[src/rtl/sync_fifo_stage.sv]
// sync_fifo_stage: synchronous FIFO that buffers data words ahead of a
// downstream D register. Rd_Data is registered and feeds that register
// directly. Every rejected push or pop is reported as a one-cycle pulse.
module sync_fifo_stage #(
    parameter int WIDTH = 4,
    parameter int DEPTH = 4
) (
    input  logic                       Clk,
    input  logic                       Rst,
    input  logic                       Wr_En,
    input  logic [WIDTH-1:0]           Wr_Data,
    input  logic                       Rd_En,
    output logic [WIDTH-1:0]           Rd_Data,
    output logic                       Rd_Valid,
    output logic                       Full,
    output logic                       Empty,
    output logic [$clog2(DEPTH+1)-1:0] Count,
    output logic                       Overflow,
    output logic                       Underflow
);

    localparam int AW = $clog2(DEPTH);
    localparam int CW = $clog2(DEPTH+1);
    localparam logic [CW-1:0] DEPTH_C = CW'(DEPTH);

    // Handshake: a push is taken on an edge iff Wr_En && !Full, and a pop iff
    // Rd_En && !Empty, both judged on the state before that edge. A taken pop
    // loads Rd_Data at the edge and raises Rd_Valid for exactly the following
    // cycle. A refused request is not held or retried; it only produces an
    // Overflow/Underflow pulse in the following cycle.

    logic [WIDTH-1:0] mem [DEPTH];
    logic [AW-1:0]    wptr;
    logic [AW-1:0]    rptr;
    logic [CW-1:0]    count_nxt;
    logic             push_ok;
    logic             pop_ok;

    assign push_ok = Wr_En && !Full;
    assign pop_ok  = Rd_En && !Empty;

    // Next occupancy: simultaneous push and pop (or neither) leaves it unchanged.
    always_comb begin
        count_nxt = Count;
        if (push_ok && !pop_ok) begin
            count_nxt = Count + CW'(1);
        end else if (pop_ok && !push_ok) begin
            count_nxt = Count - CW'(1);
        end
    end

    // Storage array; never cleared, reset only discards it via the pointers.
    always_ff @(posedge Clk) begin
        if (!Rst && push_ok) begin
            mem[wptr] <= Wr_Data;
        end
    end

    // Pointers, registered read port, occupancy flags and error pulses.
    always_ff @(posedge Clk) begin
        if (Rst) begin
            wptr      <= '0;
            rptr      <= '0;
            Rd_Data   <= '0;
            Rd_Valid  <= 1'b0;
            Count     <= '0;
            Full      <= 1'b0;
            Empty     <= 1'b1;
            Overflow  <= 1'b0;
            Underflow <= 1'b0;
        end else begin
            if (push_ok) begin
                wptr <= wptr + AW'(1);
            end
            if (pop_ok) begin
                rptr    <= rptr + AW'(1);
                Rd_Data <= mem[rptr];
            end
            Rd_Valid  <= pop_ok;
            Count     <= count_nxt;
            Full      <= (count_nxt == DEPTH_C);
            Empty     <= (count_nxt == '0);
            Overflow  <= Wr_En && Full;
            Underflow <= Rd_En && Empty;
        end
    end

endmodule

[config.mk]
export PLATFORM = ihp-sg13g2
export DESIGN_NAME = sync_fifo_stage
export DESIGN_NICKNAME = d
export VERILOG_FILES = /design/src/rtl/sync_fifo_stage.sv
export SDC_FILE = /design/constraint.sdc
export NUM_CORES = 1
export LEC_CHECK = 0
export BUFFER_PORTS_ARGS = -buffer_cell sg13g2_buf_2
export CAP_MARGIN = 20
export CORE_UTILIZATION = 35
export CTS_CLUSTER_SIZE = 7
export DETAILED_ROUTE_END_ITERATION = 8
export GPL_TIMING_DRIVEN = 0
export PLACE_DENSITY = 0.52
export SETUP_SLACK_MARGIN = 0.02
export SYNTH_ARGS = -nofsm -noshare
export SYNTH_HDL_FRONTEND = slang
export SYNTH_SLANG_ARGS = --single-unit
[constraint.sdc]
create_clock -name Clk -period 1.4 [get_ports Clk]
set_clock_uncertainty 0.2 [all_clocks]
set_input_delay 0.28 -clock Clk [delete_from_list [all_inputs] [get_ports Clk]]
set_output_delay 0.28 -clock Clk [all_outputs]
set_load 0.1 [all_outputs]
==> metrics.yaml, run 1 <==
floorplanning:
  row_count: 22
  ios: 20
  core_area_um2: 7300
  n_tap_cell: 0
  die_h_um: 123
  dieArea_um2: 15200
  start_util: 0.373
  dieWidth_um: 123
clocking:
  clock_path_buffers: 2
  cts_setup_buffers: 1
  insertion_delay_ns: 0.22
  htree_levels: 3
  ctsHoldBuffers: 0
  cts_resized: 0
  numCtsBuffers: 9
  clock-sinks: 32
  clk_pin_slew_ns: 0.04
  root_buffer: "buf_4"
  cts_tree: "built"
place:
  gp_congestion: 0.465
  place_area_um2: 3170
  io_buffers: 18
  hpwl_mm: 3.21
final_layout:
  antenna_cells: 0
  layout.nets: 199
  area_delta_synth_final_pct: 23.2
  post-route-util: 0.459
  mostFrequentLayoutCells: "32 x tiehi, 30 x dfrbpq_1, 19 x buf_2"
  num-fill-cells: 441
  drive_gt1_frac: 0.190
  layout_commonest_cell: "tiehi"
  design_area_um2: 3350
routing:
  viasPerCell: 5.37
  drt-wirelength-per-cell_um: 22.2
  drt_iter0_markers: 57
  dr_total_vias: 1047
  ant_nets: 0
  first_pass_iters: 4
  drt-total-wl_mm: 4.33
  drc: 0
critical_path:
  criticalPathCategory: "reg -> reg"
  cp_num_buf_inv: 0
  end_kind: "flip-flop"
  cpMaxStageDelayCell: "nor4_2"
  worstPathRequired_ns: 1.31
  path_cells: "nand2b_1 -> nor4_2 -> mux2_1"
  crit_path_start_kind: "flip-flop"
  slowest_delay_ns: 0.34
  path_max_fanout: 6
  crit_arrival_ns: 1.22
  critPathTopFamily: "simple AND/OR/NAND/NOR gates"
yosys:
  synth-seq-area-share: 0.576
  ys_types: 27
  ys_warn_count: 1
  netlist_instances: 123
  avgSynthCellArea_um2: 22.1
  ys_ff_latch: 32
  mappedNetlistArea_um2: 2720
sta:
  drv_fanout: 0
  fin_crit_sh: 0.935
  finalHoldViolations: 0
  rsz0062_at_grt: "no"
  hold_ws_ns: 0.0257
  tightest_slew_ns: 0.362
  setup_viol: 0
  timing.slew.headroom: 0.856
  slew_viol_final: 0
  timing.fmax_mhz: 764
  final.min_clock_period_ns: 1.31
grt:
  antenna_found_initial: 0
  grt_first_pass_wirelength_mm: 6.92
  grt_pass1_vias: 1046
  grt-ovfl-total: 0
  track_usage: 0.0428
  grt_start_max_net_pins: 9
power:
  powerDensity_nw_per_um2: 756
  ir_drop_v: 0.00364
  p_leak_nw: 260
status:
  status: "completed"
worst_hold_path:
  worstHoldPathType: "in -> reg"
job:
  drv_cap: 0
report_power, final:
group	total, mW	internal, mW	switching (mW)
clock network	0.516	0.283	0.232
registers	1.55	1.49	0.0633
logic	0.467	0.197	0.271
registers in the layout, indices dropped and copies added (netlist names):
name	flops
Count	3
Empty	1
Full	1
Overflow	1
Rd_Data	4
Rd_Valid	1
Underflow	1
mem	16
rptr	2
wptr	2
metal layers:
layer / up-vias / GRT usage / routed length (µm)
Metal4: 0 / 0 / 52
Metal2: 467 / 0.108 / 2260
Metal5: - / 0 / 0
Metal1: 572 / - / -
Metal3: 8 / 0.0682 / 2020
area by class of cell:
cell class                      instances  area (µm²)  share of cell area
Sequential cell                        32        1570               0.468
Tie cell                               32         232              0.0692
Multi-Input combinational cell         80        1060               0.315
Buffer                                  7        76.2              0.0227
Timing Repair Buffer                   26         229              0.0681
Clock buffer                           15         174              0.0519
Inverter                                3        16.3             0.00487
synth_stat cells, drive strengths merged:
cell | count | area, µm²
dfrbpq | 32 | 1570
mux2 | 17 | 308
nand2 | 11 | 79.8
a21oi | 8 | 72.6
nor2 | 8 | 58.1
buf | 7 | 76.2
mux4 | 4 | 152
nor2b | 4 | 39.9
nor4 | 4 | 76.2
inv | 3 | 16.3
nand3 | 3 | 27.2
nand4 | 3 | 32.7
nor3 | 3 | 27.2
o21ai | 3 | 27.2
xnor2 | 3 | 43.5
and3 | 2 | 25.4
nand2b | 2 | 18.1
xor2 | 2 | 29.0
a21o | 1 | 12.7
a22oi | 1 | 10.8
and4 | 1 | 14.5
tiehi | 1 | 7.26
logic make-up (layout without fill, tap and decap cells):
family	count (synthesis)	in the layout	share of synthesized area
AND/OR/NAND/NOR	41	41	0.147
flip-flops	32	32	0.576
multiplexers	21	21	0.169
AO/OA/AOI/OAI	13	13	0.0453
buffers and inverters	10	51	0.0340
XOR/XNOR	5	5	0.0266
other	1	32	0.00266
per-stage QoR:
step / total power [mW] / TNS [ns] / instances / setup WS [ns]
final: 2.54 / 0 / 195 / 0.0904
after global routing: 2.64 / 0 / 195 / 0.0233
after global placement: 2.02 / -0.502 / 172 / -0.0580
after detailed placement: 2.04 / -1.46 / 179 / -0.256
after CTS: 2.56 / 0 / 195 / 0.0845
after floorplan: 1.93 / 0 / 154 / 0.0791
path summary, 6_finish.rpt:
kind / start / endpoint / slack [ns] / cells after the start
setup / recovery: Full / mem[1][1] / 0.09 / 3
hold / removal: Wr_En / Overflow / 0.03 / 2
setup reg to reg: Full / mem[1][1] / 0.09 / 3
hold reg to reg: Rd_Data[1] / Rd_Data[1] / 0.10 / 2
worst register-to-register path, stage by stage (launching register included):
cell      delay [ns]
dfrbpq_2        0.20
nand2b_1        0.22
nor4_2          0.34
mux2_1          0.24
No activity file was read; power rests on OpenSTA's default activity.
==> run 2: changes to the inputs <==
--- a/config.mk
+++ b/config.mk
@@ -12,6 +12,7 @@
 export DETAILED_ROUTE_END_ITERATION = 8
 export GPL_TIMING_DRIVEN = 0
 export PLACE_DENSITY = 0.52
+export REMOVE_ABC_BUFFERS = 1
 export SETUP_SLACK_MARGIN = 0.02
 export SYNTH_ARGS = -nofsm -noshare
 export SYNTH_HDL_FRONTEND = slang
==> metrics.yaml, run 2 (same netlist as run 1, synthesis figures left out) <==
grt:
  grt_first_pass_wirelength_mm: 7.12
  grt_pass1_vias: 1092
  metal2_usage: 0.109
  busiest_layer: "Metal2"
  grt-ovfl-total: 0
  grt_start_max_net_pins: 9
  globalRoutemetal3Util: 0.0709
  track_usage: 0.0438
  antenna_found_initial: 0
  use_metal4: 0
critical_path:
  criticalPathCategory: "reg -> reg"
  crit_path_start_kind: "flip-flop"
  cpMaxStageDelayCell: "nand2b_1"
  worstPathRequired_ns: 1.30
  end_kind: "flip-flop"
  path_cells: "nand2b_1 -> nor4_2 -> buf_2 -> mux2_1"
  slowest_delay_ns: 0.24
  path_max_fanout: 6
  crit_arrival_ns: 1.16
clocking:
  insertion_delay_ns: 0.22
  cts_tree: "built"
  htree_levels: 3
  root_buffer: "buf_4"
  cts_resized: 0
  clk_pin_slew_ns: 0.04
  numCtsBuffers: 9
  ctsHoldBuffers: 0
  clock-sinks: 32
  clock_path_buffers: 2
floorplanning:
  row_count: 22
  ios: 20
  dieWidth_um: 123
  start_util: 0.373
  dieArea_um2: 15200
  die_h_um: 123
  n_tap_cell: 0
  core_area_um2: 7300
routing:
  viasPerCell: 5.32
  drt_iter0_markers: 29
  drt-wirelength-per-cell_um: 24.0
  dr_total_vias: 1000
  drc: 0
  drt-total-wl_mm: 4.51
  first_pass_iters: 4
  ant_nets: 0
sta:
  finalHoldViolations: 0
  setup_viol: 0
  timing.fmax_mhz: 791
  fin_crit_sh: 0.903
  tightest_slew_ns: 0.257
  slew_viol_final: 0
  setup_ws_ns: 0.136
  final.min_clock_period_ns: 1.26
  timing.slew.headroom: 0.898
  drv_fanout: 0
  rsz0062_at_grt: "no"
final_layout:
  largest_reg_flops: 16
  drive_gt1_frac: 0.197
  top_register: "mem"
  post-route-util: 0.454
  num-fill-cells: 444
  antenna_cells: 0
  final_cells: 188
  largestRegisters: "mem: 16 flops, Rd_Data: 4 flops, Count: 3 flops"
  mostFrequentLayoutCells: "32 x dfrbpq_1, 32 x tiehi, 21 x buf_2"
  layout.nets: 198
  area_delta_synth_final_pct: 21.7
worst_hold_path:
  worstHoldPathType: "in -> reg"
power:
  finalPower_mw: 2.47
  powerDensity_nw_per_um2: 746
  ir_drop_v: 0.00412
  p_leak_nw: 263
job:
  drv_cap: 0
status:
  status: "completed"
place:
  placed_cells: 174
  gp_congestion: 0.480
  hpwl_mm: 3.43
  post-place-ws_ns: -0.185
  io_buffers: 19
-- run 2: routing by layer --
metal | up-vias | wire length, µm | part of all wire
Metal1 | 562 | - | -
Metal2 | 434 | 2520 | 0.56
Metal3 | 4 | 1970 | 0.44
Metal4 | 0 | 15 | 0.0033
Metal5 | - | 0 | 0
-- run 2: final timing paths --
path | slack, ns | startpoint | endpoint | depth (start not counted)
setup / recovery | 0.14 | Full | mem[1][0] | 4
hold / removal | 0.03 | Rst | Rd_Valid | 2
setup reg to reg | 0.14 | Full | mem[1][0] | 4
hold reg to reg | 0.10 | Rd_Data[1] | Rd_Data[1] | 2
-- run 2: repair_timing --
item | in CTS | in global routing
setup buffers | 1 | 4
endpoints found under the setup margin | 4 | 12
pin swaps | 1 | 3
-- run 2: power breakdown --
part	internal, mW	switching, mW
Sequential	1.49	0.0745
Combinational	0.195	0.268
Clock	0.235	0.211
Total	1.92	0.554
-- run 2: per-stage QoR --
| stage | hold WS (ns) | cell area (µm²) | setup TNS (ns) |
|---|---|---|---|
| floorplan | 0.0985 | 2870 | -0.178 |
| global placement | 0.0885 | 3040 | -1.18 |
| detailed placement | 0.0968 | 3100 | -1.51 |
| CTS | 0.0165 | 3250 | 0 |
| global route | 0.0115 | 3310 | 0 |
| finish | 0.0278 | 3310 | 0 |
-- run 2: layout make-up --
cell class	instances	area (µm²)	share of cell area
sequential	32	1570	0.473
timing repair buffer	32	310	0.0936
multi-input combinational	80	1060	0.319
inverter	3	16.3	0.00493
clock buffer	9	131	0.0394
tie	32	232	0.0701
-- run 2: critical path: cells and delay by family, from the launching register on --
| kind | cells | cell delay (ns) |
|---|---|---|
| AND/OR/NAND/NOR | 2 | 0.45 |
| multiplexers | 1 | 0.17 |
| flip-flops | 1 | 0.20 |
| buffers and inverters | 1 | 0.14 |
==> run 3: changes to the inputs <==
==> constraint.sdc (replaced) <==
create_clock -name Clk -period 1.4 [get_ports Clk]
set_clock_uncertainty 0.2 [all_clocks]
set_input_delay 0.14 -clock Clk [delete_from_list [all_inputs] [get_ports Clk]]
set_output_delay 0.14 -clock Clk [all_outputs]
set_load 0.1 [all_outputs]
==> metrics.yaml, run 3 (same netlist as run 1, synthesis figures left out) <==
critical_path:
  path_cells: "nand2b_1 -> nor4_2 -> buf_2 -> mux2_1"
  crit_path_start_kind: "flip-flop"
  path_max_fanout: 6
  cpMaxStageDelayCell: "nand2b_1"
  worstPathRequired_ns: 1.30
  critPathTopFamily: "simple AND/OR/NAND/NOR gates"
  slowest_delay_ns: 0.24
  crit_arrival_ns: 1.17
  ff2ff_setup_slack_ns: 0.13
  end_kind: "flip-flop"
  cp_num_buf_inv: 1
  criticalPathCategory: "reg -> reg"
place:
  hpwl_mm: 3.43
  gp_congestion: 0.480
  io_buffers: 19
clocking:
  cts_tree: "built"
  htree_levels: 3
  clk_pin_slew_ns: 0.04
  clock_path_buffers: 2
  cts_resized: 0
  insertion_delay_ns: 0.22
  root_buffer: "buf_4"
  clock-sinks: 32
  numCtsBuffers: 9
final_layout:
  layout.nets: 205
  largestRegisters: "mem: 16 flops, Rd_Data: 4 flops, Count: 3 flops"
  largest_reg_flops: 16
  top_register: "mem"
  drive_gt1_frac: 0.190
  area_delta_synth_final_pct: 25.8
  multi_input_area_um2: 1060
  num-fill-cells: 435
  mostFrequentLayoutCells: "32 x dfrbpq_1, 32 x tiehi, 21 x buf_2"
  antenna_cells: 0
  seq_area_um2: 1570
power:
  p_switching_mw: 0.556
  powerDensity_nw_per_um2: 725
  combPwrFrac: 0.191
  power_frac_seq: 0.629
  p_leak_nw: 258
  clockPowerShare: 0.180
  ir_drop_v: 0.00270
  switching_share: 0.224
  p_int_mw: 1.93
floorplanning:
  ios: 20
  start_util: 0.373
  dieArea_um2: 15200
  row_count: 22
  dieWidth_um: 123
  n_tap_cell: 0
  die_h_um: 123
  core_area_um2: 7300
sta:
  finalHoldViolations: 0
  drv_fanout: 0
  rsz0062_at_grt: "no"
  finalSetupTns_ns: 0
  timing.slew.headroom: 0.899
  slew_viol_final: 0
  final.min_clock_period_ns: 1.27
  setup_viol: 0
  hold_ws_ns: 0.00924
  fin_crit_sh: 0.905
  tightest_slew_ns: 0.254
  timing.fmax_mhz: 789
grt:
  grt-ovfl-total: 0
  grt_first_pass_wirelength_mm: 7.24
  grt_pass1_vias: 1115
  grt_start_max_net_pins: 9
  antenna_found_initial: 0
  track_usage: 0.0443
job:
  drv_cap: 0
worst_hold_path:
  worstHoldPathType: "in -> reg"
routing:
  drc: 0
  drt-total-wl_mm: 4.55
  ant_nets: 0
  viasPerCell: 5.26
  first_pass_iters: 4
  drt-wirelength-per-cell_um: 23.4
  drt_iter0_markers: 30
  dr_total_vias: 1025
status:
  status: "completed"
[run 3: cell types whose count changed in the layout (fill, tap and decap cells not counted)]
cell / before / now
dlygate4sd3_1: 0 / 7
[run 3: metrics by stage]
stage / power, mW / setup slack [ns] / cells / instance area (µm²) / util
2_1_floorplan: 1.91 / -0.0614 / 147 / 2870 / -
3_3_place_gp: 2.00 / -0.0218 / 166 / 3040 / 0.417
3_5_place_dp: 2.03 / -0.0448 / 174 / 3100 / 0.425
4_1_cts: 2.50 / 0.0396 / 191 / 3360 / 0.460
5_1_grt: 2.59 / 0.0468 / 195 / 3430 / 0.469
6_report: 2.49 / 0.133 / 195 / 3430 / 0.469
[run 3: power by group through the flow]
stage	Sequential, mW	Clock, mW	Combinational [mW]
after floorplan	1.70	0	0.216
after global placement	1.58	0	0.417
after detailed placement	1.58	0	0.455
after CTS	1.57	0.465	0.470
after global routing	1.58	0.499	0.509
final	1.56	0.447	0.474
[run 3: cell type report]
| class | count | area share |
|---|---|---|
| tie | 32 | 0.0678 |
| sequential | 32 | 0.457 |
| multi-input combinational | 80 | 0.308 |
| inverter | 3 | 0.00476 |
| timing repair buffer | 39 | 0.124 |
| clock buffer | 9 | 0.0381 |
[run 3: worst register-to-register path: cells and delay by family (launching register included)]
kind,cells,stage delay (ns)
simple gates,2,0.45
flops,1,0.20
mux,1,0.17
buf+inv,1,0.14
[run 3: final timing paths]
path                                 start          to  cells past startpoint
worst max-delay path                  Full   mem[1][0]                      4
worst min-delay path                 Rd_En  Rd_Data[2]                      4
worst max register to register        Full   mem[1][0]                      4
worst min register to register  Rd_Data[1]  Rd_Data[1]                      2
[run 3: what timing repair did]
item | CTS | global route
hold buffers | 7 | 0
setup buffers | 1 | 4
hold endpoints to repair | 19 | 0
endpoints found under the setup margin | 4 | 12
cloned | 0 | 0
pin swaps | 1 | 3
[run 3: routing by layer]
metal,track usage,up-vias,wire length (µm)
Metal1,-,577,-
Metal2,0.110,444,2560
Metal3,0.0716,4,1980
Metal4,0,0,15
Metal5,0,-,0
